<file path="src/rtl/uart_rx_fifo.sv">
// Byte FIFO behind the UART receiver: edge-detected writes, FWFT valid/ready read side,
// sticky overrun flag for bytes dropped while full.
module uart_rx_fifo #(
  parameter int DEPTH  = 16,
  parameter int ADDR_W = 4
) (
  input  logic              clk,
  input  logic              rst_n,
  input  logic [7:0]        rx_data,
  input  logic              rx_done,
  output logic [7:0]        rd_data,
  output logic              rd_valid,
  input  logic              rd_ready,
  output logic [ADDR_W:0]   count,
  output logic              full,
  output logic              overrun,
  input  logic              ovr_clr
);

  logic [7:0]        mem [DEPTH];
  logic [ADDR_W-1:0] wr_ptr;
  logic [ADDR_W-1:0] rd_ptr;
  logic              rx_done_q;
  logic              wr_req;
  logic              rd_fire;
  logic              wr_fire;
  logic              drop;

  assign full     = (count == (ADDR_W+1)'(DEPTH));
  assign rd_valid = (count != '0);
  assign rd_data  = mem[rd_ptr];

  // rx_done may stay high for many cycles; only its rising edge writes
  assign wr_req  = rx_done & ~rx_done_q;
  assign rd_fire = rd_valid & rd_ready;
  assign wr_fire = wr_req & (~full | rd_fire);
  assign drop    = wr_req & full & ~rd_fire;

  always_ff @(posedge clk) begin
    if (rst_n && wr_fire) begin
      mem[wr_ptr] <= rx_data;
    end
  end

  always_ff @(posedge clk) begin
    if (!rst_n) begin
      rx_done_q <= 1'b0;
      wr_ptr    <= '0;
      rd_ptr    <= '0;
    end else begin
      rx_done_q <= rx_done;
      if (wr_fire) wr_ptr <= wr_ptr + 1'b1;
      if (rd_fire) rd_ptr <= rd_ptr + 1'b1;
    end
  end

  always_ff @(posedge clk) begin
    if (!rst_n) begin
      count <= '0;
    end else begin
      unique case ({wr_fire, rd_fire})
        2'b10:   count <= count + 1'b1;
        2'b01:   count <= count - 1'b1;
        default: count <= count;
      endcase
    end
  end

  // a new drop outranks a clear in the same cycle
  always_ff @(posedge clk) begin
    if (!rst_n) begin
      overrun <= 1'b0;
    end else if (drop) begin
      overrun <= 1'b1;
    end else if (ovr_clr) begin
      overrun <= 1'b0;
    end
  end

endmodule

</file>
<file path="config.mk">
export PLATFORM = ihp-sg13g2
export DESIGN_NAME = uart_rx_fifo
export DESIGN_NICKNAME = d
export VERILOG_FILES = /design/src/rtl/uart_rx_fifo.sv
export SDC_FILE = /design/constraint.sdc
export NUM_CORES = 1
export LEC_CHECK = 0
export BUFFER_PORTS_ARGS = -buffer_cell sg13g2_buf_2
export CORE_MARGIN = 20
export CORE_UTILIZATION = 42
export CTS_CLUSTER_DIAMETER = 150
export DETAILED_ROUTE_END_ITERATION = 10
export PLACE_DENSITY = 0.64
export REMOVE_ABC_BUFFERS = 1
export SYNTH_ARGS = -nofsm -noshare
export SYNTH_HDL_FRONTEND = slang
export SYNTH_SLANG_ARGS = --single-unit
</file>
<file path="constraint.sdc">
create_clock -name clk -period 2.4 [get_ports clk]
set_clock_uncertainty 0.15 [all_clocks]
set_input_delay 0.12 -clock clk [delete_from_list [all_inputs] [get_ports clk]]
set_output_delay 0.12 -clock clk [all_outputs]
set_load 0.005 [all_outputs]
</file>
<file path="ihp-sg13g2_excerpts/config.mk">
# From ihp-sg13g2/config.mk (excerpt)
# A value set with ?= is a default, which the design's own settings replace.
export DONT_USE_CELLS += \
sg13g2_lgcp_1 \
sg13g2_sighold \
sg13g2_slgcp_1 \
sg13g2_dfrbp_2
export CORE_MARGIN ?= 17.5
export PLACE_DENSITY ?= 0.65
export MIN_ROUTING_LAYER    ?= Metal2
export MAX_ROUTING_LAYER    ?= Metal5
</file>
<file path="ihp-sg13g2_excerpts/tech.lef">
# From ihp-sg13g2/lef/sg13g2_tech.lef (excerpt)
LAYER Metal1
  TYPE ROUTING ;
  DIRECTION HORIZONTAL ;
  PITCH 0.42 ;
  WIDTH 0.16 ;
END Metal1
LAYER Metal2
  TYPE ROUTING ;
  DIRECTION VERTICAL ;
  PITCH 0.48 ;
  WIDTH 0.20 ;
END Metal2
LAYER Metal3
  TYPE ROUTING ;
  DIRECTION HORIZONTAL ;
  PITCH 0.42 ;
  WIDTH 0.20 ;
END Metal3
LAYER Metal4
  TYPE ROUTING ;
  DIRECTION VERTICAL ;
  PITCH 0.48 ;
  WIDTH 0.20 ;
END Metal4
LAYER Metal5
  TYPE ROUTING ;
  DIRECTION HORIZONTAL ;
  PITCH 0.42 ;
  WIDTH 0.20 ;
END Metal5
# From ihp-sg13g2/lef/sg13g2_stdcell.lef (excerpt)
SITE CoreSite
  CLASS CORE ;
  SIZE 0.48 BY 3.78 ;
END CoreSite
</file>
<file path="ihp-sg13g2_excerpts/setRC.tcl">
# From ihp-sg13g2/setRC.tcl (excerpt)
# kohm/um and pF/um, for estimates until the routed wires are extracted.
set_layer_rc -layer Metal2 -resistance 2.53519E-03 -capacitance 1.69121E-04
set_layer_rc -layer Metal3 -resistance 1.54329E-03 -capacitance 1.82832E-04
set_layer_rc -layer Metal4 -resistance 6.31424E-04 -capacitance 1.66454E-04
set_layer_rc -layer Metal5 -resistance 6.84051E-04 -capacitance 8.57431E-05
set_wire_rc -signal -resistance 2.07259E-03 -capacitance 1.73072E-04
set_wire_rc -clock -resistance 2.48603E-03 -capacitance 1.44812E-04
</file>
<file path="ihp-sg13g2_excerpts/cells.lib">
/* An excerpt, not the whole library; the values are those that the flow read. It holds, for a
   selection of cell families, the type with the most instances after synthesis of the first run.
   Some cells of the worst setup path after synthesis of the first run are included. Some of that
   path's arcs have their delay table, in full. Of an arc's conditions, only those that set its
   delay on the path are kept. Further tables are examples, with their first few index points only.
   Other cells, attributes and tables are omitted. */
/* ihp-sg13g2/lib/sg13g2_stdcell_typ_1p20V_25C.lib */
library (sg13g2_stdcell_typ_1p20V_25C) {
  delay_model : table_lookup;
  capacitive_load_unit (1,pf);
  leakage_power_unit : "1pW";
  time_unit : "1ns";
  voltage_unit : "1V";
  input_threshold_pct_fall : 50;
  input_threshold_pct_rise : 50;
  nom_temperature : 25;
  nom_voltage : 1.2;
  output_threshold_pct_fall : 50;
  output_threshold_pct_rise : 50;
  slew_lower_threshold_pct_fall : 20;
  slew_lower_threshold_pct_rise : 20;
  slew_upper_threshold_pct_fall : 80;
  slew_upper_threshold_pct_rise : 80;
  operating_conditions (sg13g2_stdcell_typ_1p20V_25C) {
    process : 1;
    temperature : 25;
    voltage : 1.2;
  }
  lu_table_template (TIMING_DELAY_7x7ds1) {
    variable_1 : input_net_transition;
    variable_2 : total_output_net_capacitance;
  }
  power_lut_template (passive_POWER_7x1ds1) {
    variable_1 : input_transition_time;
  }
  cell (sg13g2_buf_1) {
    area : 7.2576;
    cell_leakage_power : 110.317;
    pin (X) {
      direction : "output";
      function : "A";
    }
    pin (A) {
      direction : "input";
      capacitance : 0.00226339;
    }
  }
  cell (sg13g2_buf_4) {
    area : 14.5152;
    pin (X) {
      direction : "output";
      function : "A";
      timing () {
        related_pin : "A";
        timing_sense : positive_unate;
        timing_type : combinational;
        cell_fall (TIMING_DELAY_7x7ds1) {
          index_1 ("0.0186, 0.0966, 0.174, 0.3294, 0.6408, 1.263, 2.5074");
          index_2 ("0.001, 0.0936, 0.156, 0.2592, 0.432, 0.72, 1.2");
          values ( \
            "0.0624446, 0.126646, 0.162059, 0.219971, 0.3164, 0.47678, 0.744084", \
            "0.0998451, 0.165055, 0.200625, 0.258456, 0.354944, 0.515315, 0.782426", \
            "0.124525, 0.191821, 0.227359, 0.285247, 0.381483, 0.541902, 0.809068", \
            "0.159644, 0.231784, 0.267445, 0.325087, 0.421314, 0.581694, 0.848629", \
            "0.206049, 0.287523, 0.324136, 0.381138, 0.476863, 0.636349, 0.903047", \
            "0.260422, 0.356317, 0.393672, 0.451581, 0.546171, 0.704788, 0.970741", \
            "0.316414, 0.433542, 0.476436, 0.536923, 0.632485, 0.792146, 1.05667" \
          );
        }
      }
    }
    pin (A) {
      direction : "input";
      capacitance : 0.00370215;
    }
  }
  cell (sg13g2_dfrbpq_1) {
    area : 48.9888;
    cell_leakage_power : 510.516;
    pin (Q) {
      direction : "output";
      function : "IQ";
      timing () {
        related_pin : "CLK";
        timing_sense : non_unate;
        timing_type : rising_edge;
        cell_fall (TIMING_DELAY_7x7ds1) {
          index_1 ("0.0186, 0.0966, 0.174, 0.3294, 0.6408, 1.263, 2.5074");
          index_2 ("0.001, 0.0234, 0.039, 0.0648, 0.108, 0.18, 0.3");
          values ( \
            "0.154285, 0.209118, 0.243731, 0.300859, 0.396453, 0.555453, 0.820278", \
            "0.191894, 0.246853, 0.281603, 0.338701, 0.434144, 0.593605, 0.857955", \
            "0.217177, 0.272107, 0.306819, 0.363899, 0.459339, 0.618299, 0.883161", \
            "0.253708, 0.308658, 0.343414, 0.400468, 0.495945, 0.654813, 0.919667", \
            "0.304544, 0.359502, 0.394272, 0.451322, 0.546755, 0.705678, 0.97054", \
            "0.373717, 0.428682, 0.463415, 0.520528, 0.615938, 0.774976, 1.03977", \
            "0.460282, 0.51517, 0.549932, 0.607023, 0.702482, 0.861511, 1.12629" \
          );
        }
      }
    }
    pin (CLK) {
      direction : "input";
      capacitance : 0.00276968;
      internal_power () {
        rise_power (passive_POWER_7x1ds1) {
          index_1 ("0.0186, 0.0966, 0.174");
          values ( \
            "0.0110468, 0.0106605, 0.0106869" \
          );
        }
      }
    }
    pin (D) {
      direction : "input";
      capacitance : 0.00141962;
    }
    pin (RESET_B) {
      direction : "input";
      capacitance : 0.00508666;
    }
    ff (IQ,IQN) {
      clear : "RESET_B'";
      clocked_on : "CLK";
      next_state : "D";
    }
  }
  cell (sg13g2_mux2_1) {
    area : 18.144;
    cell_leakage_power : 246.339;
    pin (X) {
      direction : "output";
      function : "(!S*A0)+(S*A1)";
    }
    pin (A0) {
      direction : "input";
      capacitance : 0.00278055;
    }
    pin (A1) {
      direction : "input";
      capacitance : 0.00288461;
    }
    pin (S) {
      direction : "input";
      capacitance : 0.00505031;
    }
  }
  cell (sg13g2_mux2_2) {
    area : 19.9584;
    pin (X) {
      direction : "output";
      function : "(!S*A0)+(S*A1)";
      timing () {
        related_pin : "S";
        timing_sense : negative_unate;
        timing_type : combinational;
        when : "(A0 * !A1)";
        cell_fall (TIMING_DELAY_7x7ds1) {
          index_1 ("0.0186, 0.0966, 0.174, 0.3294, 0.6408, 1.263, 2.5074");
          index_2 ("0.001, 0.0468, 0.078, 0.1296, 0.216, 0.36, 0.6");
          values ( \
            "0.15996, 0.238554, 0.27659, 0.335951, 0.43254, 0.592519, 0.858846", \
            "0.193317, 0.272163, 0.310003, 0.369416, 0.466192, 0.626262, 0.892759", \
            "0.214624, 0.293276, 0.331283, 0.390525, 0.48729, 0.647503, 0.913652", \
            "0.245266, 0.323874, 0.36169, 0.42102, 0.517797, 0.677954, 0.944068", \
            "0.28999, 0.36845, 0.406695, 0.465923, 0.56268, 0.722743, 0.98889", \
            "0.352524, 0.431608, 0.469421, 0.528779, 0.62552, 0.785975, 1.05203", \
            "0.437078, 0.517357, 0.555379, 0.61486, 0.71183, 0.872073, 1.13843" \
          );
        }
      }
    }
    pin (A0) {
      direction : "input";
      capacitance : 0.00277208;
    }
    pin (A1) {
      direction : "input";
      capacitance : 0.00287527;
    }
    pin (S) {
      direction : "input";
      capacitance : 0.00504218;
    }
  }
  cell (sg13g2_nor2_1) {
    area : 7.2576;
    cell_leakage_power : 82.9235;
    pin (Y) {
      direction : "output";
      function : "!(A+B)";
    }
    pin (A) {
      direction : "input";
      capacitance : 0.00304068;
    }
    pin (B) {
      direction : "input";
      capacitance : 0.00291906;
    }
  }
}
</file>
# ---- Use of the excerpt's cells after synthesis of the first run
# cell count area_um2
set synth_cell_usage {}
lappend synth_cell_usage {dfrbpq_1 147 7201.4}
lappend synth_cell_usage {mux2_1 120 2177.3}
lappend synth_cell_usage {buf_1 29 210.5}
lappend synth_cell_usage {nor2_1 18 130.6}
lappend synth_cell_usage {mux2_2 8 159.7}
lappend synth_cell_usage {buf_4 2 29.0}
lappend synth_cell_usage {{types not in the excerpt (30)} 147 2834.0}
lappend synth_cell_usage {total 471 12742.5}

# ---- Slew, load and delay along the worst setup path after synthesis of the first run
# Ideal clock, no wire load.
dict set report synth_launch {
  path_kind {reg2reg}
  launch_clock_arrival_ns 0.0000
}
# cell pins edges input_transition_ns load_pF arc_delay_ns
set synth_path_arcs {}
lappend synth_path_arcs {dfrbpq_1 CLK->Q rise->fall 0.0000 0.0134 0.1757}
lappend synth_path_arcs {buf_8 A->X fall->fall 0.0501 0.0226 0.0857}
lappend synth_path_arcs {or4_1 A->X fall->fall 0.0251 0.0036 0.1984}
lappend synth_path_arcs {buf_4 A->X fall->fall 0.0439 0.0174 0.0860}
lappend synth_path_arcs {nor3_2 C->Y fall->rise 0.0291 0.0376 0.2155}
lappend synth_path_arcs {nor4_2 D->Y rise->fall 0.2659 0.0115 0.0960}
lappend synth_path_arcs {nand4_1 D->Y fall->rise 0.0708 0.0087 0.0816}
lappend synth_path_arcs {buf_8 A->X rise->rise 0.0681 0.0407 0.0956}
lappend synth_path_arcs {mux2_2 S->X rise->fall 0.0356 0.0014 0.1680}
dict set report synth_path_end {
  arrival_time_ns 1.2024
  required_time_ns 2.1268
  path_slack_ns 0.9244
}

==> results.sh, run 1 <==
export IMPL_setup_viol=0
export IMPL_power_share_sequential_pct=49.5
export IMPL_outcome="complete, but fails checks"
export IMPL_dr_pass1_iters=4
export IMPL_stdcell_area_um2=15500
export IMPL_rrSetupSlack_ns=0.36
export IMPL_cts_num_sinks=147
export IMPL_path_clk_slew_ns=0.03
export IMPL_synth_xor_area_share_pct=1.25
export IMPL_initial_core_util_pct=43.1
export IMPL_synth_area_per_cell_um2=27.1
export IMPL_die_h_um=214
export IMPL_metal2_length_um=11500
export IMPL_wl_metal4_um=336
export IMPL_post_route_min_period_ns=2.04
export IMPL_internal_power_mw=6.35
export IMPL_grt_pass1_wl_um=33300
export IMPL_clk_latency_ns=0.37
export IMPL_ys_types=36
export IMPL_hold_viol=0
export IMPL_ys_seq_elements=147
export IMPL_p_clk_share_pct=36.7
export IMPL_n_antenna_cell=0
export IMPL_sw_frac_of_total_pct=18.3
export IMPL_p_leak_nw=986
export IMPL_syn_area_um2=12700
export IMPL_drv_cap=0
export IMPL_ys_flop_type="dfrbpq_1"
export IMPL_rows=45
export IMPL_yosys_area_share_simple_pct=4.94
export IMPL_synthCells=471
export IMPL_placed_area_um2=13700
export IMPL_cts_hold_buf=14
export IMPL_io_pins=29
export IMPL_muxShareOfSynthArea_pct=30.3
export IMPL_fmax_mhz=489
export IMPL_failed_checks="max-fanout violations"
export IMPL_routed_via_density=5.81
export IMPL_crit_required_ns=2.49
export IMPL_gp_congestion=0.492
export IMPL_first_iter_violations=174
export IMPL_mostFrequentLayoutCells="dfrbpq_1 (147), tiehi (147), mux2_1 (120)"
export IMPL_wl_metal3_um=9880
export IMPL_drc_errors=0
export IMPL_powerDensity_nw_per_um2=502
export IMPL_worst_ir_drop_vdd_v=0.00565
export IMPL_io_buffers=28
export IMPL_fillCellCount=1566
export IMPL_drv_fanout=1
export IMPL_syn2layout_area_growth_pct=21.5
export IMPL_hold_path_class="reg -> reg"
export IMPL_grt_max_degree=17
export IMPL_routed_wl_um=21700
export IMPL_cts_tree="done"
export IMPL_core_um2=29600
export IMPL_layout_nets=713
export IMPL_postCtsSetupRepairBufs=0
export IMPL_clockRootBuffer="buf_8"
export IMPL_rsz0062_at_grt="no"
export IMPL_setup_tns_final_ns=0
export IMPL_cp_max_fo=8
export IMPL_track_usage_pct=6.58
export IMPL_ys_seq_area_share_pct=56.5
export IMPL_drtAntennaViolNets=0
export IMPL_synth_comb_area_leader="multiplexers"
export IMPL_cp_start_kind="flip-flop"
export IMPL_timing_final_max_slew_violations=0
export IMPL_grt_overflow=0
export IMPL_antenna_found_initial=0
export IMPL_grt_pass1_vias=4567
export IMPL_layout_worst_path_cycle_share_pct=85.2
export IMPL_yosys_warnings=1
export IMPL_numCtsBuffers=49
export IMPL_final_util_pct=52.4
export IMPL_cts_buffer_depth=3
export IMPL_vias=4133
export IMPL_tapcell_inserted=0
export IMPL_relSlewSlack_pct=68.0
export IMPL_dp_hpwl_um=15100
export IMPL_die_w_um=214
export IMPL_combPwrFrac_pct=13.8
export IMPL_die_area_um2=45900
export IMPL_cts_max_level=5
export IMPL_worstMarginPinSlew_ns=0.803
export IMPL_synth_compound_area_share_pct=1.18
export IMPL_avgRoutedWirePerCell_um=30.6
export IMPL_path_class="reg -> reg"
export IMPL_arrival_ns=2.14
export IMPL_cts_resized=0
export IMPL_switching_power_mw=1.42
export IMPL_end_kind="flip-flop"
export IMPL_layout_drive_gt1_share_pct=13.1
-- final timing paths --
| path | cells past startpoint | start | endpoint |
|---|---|---|---|
| setup / recovery | 6 | count[2]$_SDFFE_PN0P_ | mem[11][3]$_DFFE_PP_ |
| hold / removal | 1 | mem[1][6]$_DFFE_PP_ | mem[1][6]$_DFFE_PP_ |
| setup reg to reg | 6 | count[2]$_SDFFE_PN0P_ | mem[11][3]$_DFFE_PP_ |
| hold reg to reg | 1 | mem[1][6]$_DFFE_PP_ | mem[1][6]$_DFFE_PP_ |
-- synthesized netlist by cell type, types with 2 or more instances --
cell,number,share of area (%)
a221oi_1,2,0.23
a21oi_1,6,0.43
mux4_1,40,12
a22oi_1,2,0.17
mux2_2,8,1.3
buf_4,2,0.23
nand2b_1,3,0.21
dfrbpq_1,147,57
buf_1,29,1.7
xnor2_1,6,0.68
xor2_1,5,0.57
o21ai_1,5,0.36
nand4_1,3,0.26
nand3_1,5,0.36
buf_2,2,0.14
and2_1,2,0.14
inv_1,8,0.34
nand2_1,16,0.91
buf_8,18,3.3
nor3_1,5,0.36
mux2_1,120,17
nor2b_1,5,0.36
nor3_2,2,0.26
nor2_1,18,1.0
-- cells by family after synthesis --
| kind of cell | Yosys count |
|---|---|
| xor+xnor | 11 |
| compound gates | 15 |
| mux | 168 |
| flops | 147 |
| simple gates | 69 |
| other cells | 1 |
| buf+inv | 60 |
-- power by group through the flow --
stage / clock network (mW) / registers (mW) / logic, mW
4_1_cts: 2.88 / 3.85 / 1.09
2_1_floorplan: 0 / 3.89 / 0.728
5_1_grt: 3.00 / 3.87 / 1.18
3_3_place_gp: 0 / 3.87 / 1.06
3_5_place_dp: 0 / 3.88 / 1.06
6_report: 2.85 / 3.85 / 1.07
-- critical path, cell delays in order (launching register included) --
cell and delay [ns]:
dfrbpq_1 0.23, or4_1 0.17, nor3_2 0.08, buf_1 0.13, nor4_2 0.19, nand4_1 0.66, mux2_2 0.30
-- flip-flops by register name (all words and copies together) (netlist names), named ones only --
| signal | flops |
|---|---|
| count | 5 |
| mem | 128 |
| overrun | 1 |
| rd_ptr | 4 |
| rx_done_q | 1 |
| wr_ptr | 4 |
-- layer usage --
metal   GRT usage (%)  vias up  share of wire [%]
Metal1              -     2182                  -
Metal2           16.0     1893                 53
Metal3           10.9       58                 45
Metal4              0        0                1.5
Metal5              0        -                  0
-- layout make-up --
class	count	area [um^2]	share of cell area, %
Multi-Input combinational cell	263	4800	31.0
Inverter	9	50.8	0.328
Clock inverter	13	70.8	0.457
Sequential cell	147	7200	46.5
Clock buffer	49	1500	9.72
Tie cell	147	1070	6.89
Timing Repair Buffer	83	782	5.05
-- through the flow --
step,power (mW),hold WS (ns),setup WS (ns),cells
finish,7.77,0.164,0.355,711
global route,8.04,0.156,0.182,711
CTS,7.82,0.162,0.345,711
detailed placement,4.94,0.156,0.368,635
global placement,4.92,0.154,0.404,635
floorplan,4.62,0.0565,0.624,566
No activity file was read; power rests on OpenSTA's default activity.
==> run 2, diff against run 1 <==
--- a/constraint.sdc
+++ b/constraint.sdc
@@ -4,2 +4,2 @@
 set_output_delay 0.12 -clock clk [all_outputs]
-set_load 0.005 [all_outputs]
+set_load 0.1 [all_outputs]
==> results.sh, run 2 (synthesis results as in run 1) <==
export IMPL_grt_max_degree=17
export IMPL_cts_num_sinks=147
export IMPL_mostFrequentLayoutCells="dfrbpq_1 (147), tiehi (147), mux2_1 (120)"
export IMPL_clockRootBuffer="buf_8"
export IMPL_cp_max_fo=7
export IMPL_layout_worst_path_cycle_share_pct=89.3
export IMPL_die_h_um=214
export IMPL_track_usage_pct=6.56
export IMPL_die_area_um2=45900
export IMPL_avgRoutedWirePerCell_um=31.0
export IMPL_setup_ws_ns=0.256
export IMPL_initial_core_util_pct=43.1
export IMPL_numCtsBuffers=49
export IMPL_routed_via_density=5.85
export IMPL_crit_required_ns=2.13
export IMPL_drv_cap=0
export IMPL_arrival_ns=1.87
export IMPL_vias=4118
export IMPL_setup_viol=0
export IMPL_setup_tns_final_ns=0
export IMPL_end_kind="output port"
export IMPL_crit_path_top_delay_cell="dfrbpq_1"
export IMPL_whs_ns=0.165
export IMPL_fillCellCount=1516
export IMPL_syn2layout_area_growth_pct=21.0
export IMPL_n_antenna_cell=0
export IMPL_top_regs="mem: 128 flops, count: 5 flops"
export IMPL_cts_tree="done"
export IMPL_dp_hpwl_um=14800
export IMPL_dr_pass1_iters=5
export IMPL_worstMarginPinSlew_ns=0.844
export IMPL_drv_fanout=1
export IMPL_failed_checks="max-fanout violations"
export IMPL_fmax_mhz=466
export IMPL_multi_input_area_um2=4800
export IMPL_layout_drive_gt1_share_pct=13.4
export IMPL_die_w_um=214
export IMPL_pre_cts_ws_ns=0.397
export IMPL_core_um2=29600
export IMPL_rrSetupSlack_ns=0.43
export IMPL_io_pins=29
export IMPL_gp_congestion=0.493
export IMPL_routed_wl_um=21900
export IMPL_cp_start_kind="flip-flop"
export IMPL_outcome="complete, but fails checks"
export IMPL_slowest_delay_ns=0.36
export IMPL_p_leak_nw=997
export IMPL_cts_max_level=5
export IMPL_hold_path_class="reg -> reg"
export IMPL_grt_pass1_vias=4479
export IMPL_clk_latency_ns=0.37
export IMPL_path_clk_slew_ns=0.03
export IMPL_cts_buffer_depth=3
export IMPL_timing_final_max_slew_violations=0
export IMPL_relSlewSlack_pct=66.3
export IMPL_cts_resized=0
export IMPL_final_util_pct=52.2
export IMPL_first_iter_violations=209
export IMPL_antenna_found_initial=0
export IMPL_rows=45
export IMPL_layout_nets=706
export IMPL_hold_viol=0
export IMPL_drtAntennaViolNets=0
export IMPL_grt_overflow=0
export IMPL_rsz0062_at_grt="no"
export IMPL_largest_reg_flops=128
export IMPL_tapcell_inserted=0
export IMPL_regArea_um2=7200
export IMPL_io_buffers=28
export IMPL_power_mw=8.32
export IMPL_cp_cell_sequence="buf_2 > buf_1 > mux4_1 > mux4_1 > buf_2"
export IMPL_largest_register="mem"
export IMPL_powerDensity_nw_per_um2=540
export IMPL_worst_ir_drop_vdd_v=0.00472
export IMPL_post_route_min_period_ns=2.14
export IMPL_grt_pass1_wl_um=32900
export IMPL_path_class="reg -> out"
export IMPL_drc_errors=0
run 2: what timing repair did:
action	in CTS	in global routing
hold buffers	13	0
hold endpoints to repair	81	0
setup buffers	0	0
run 2: critical path, delay by kind of cell, from the launching register on:
kind | cells | cell delay (ns)
DFF | 1 | 0.36
muxes | 2 | 0.43
buffers and inverters | 3 | 0.72
run 2: metal layers:
layer	track usage (%)	wire (um)
Metal5	0	3
Metal4	0.0194	611
Metal3	11.0	9960
Metal2	15.7	11300
run 2: per-stage QoR:
step	std cells	instance area (um^2)
2_1_floorplan	566	13100
3_3_place_gp	629	13600
3_5_place_dp	629	13600
4_1_cts	704	15400
5_1_grt	704	15400
6_report	704	15400
run 2: power by group:
| group | internal, mW | switching (mW) |
|---|---|---|
| logic | 0.655 | 0.957 |
| clock network | 1.99 | 0.868 |
| registers | 3.71 | 0.138 |
| total | 6.36 | 1.96 |
run 2: area by class of cell:
type | count | share of cell area, %
sequential | 147 | 46.7
multi-input combinational | 263 | 31.1
clock inverter | 13 | 0.459
inverter | 9 | 0.329
timing repair buffer | 76 | 4.70
tie | 147 | 6.92
clock buffer | 49 | 9.76
run 2: worst paths after layout:
| kind | from | endpoint | cells past startpoint |
|---|---|---|---|
| setup / recovery | flip-flop | rd_data[0] | 5 |
| hold / removal | mem[7][4]$_DFFE_PP_ | mem[7][4]$_DFFE_PP_ | 1 |
| setup reg to reg | count[2]$_SDFFE_PN0P_ | mem[11][6]$_DFFE_PP_ | 5 |
| hold reg to reg | mem[7][4]$_DFFE_PP_ | mem[7][4]$_DFFE_PP_ | 1 |
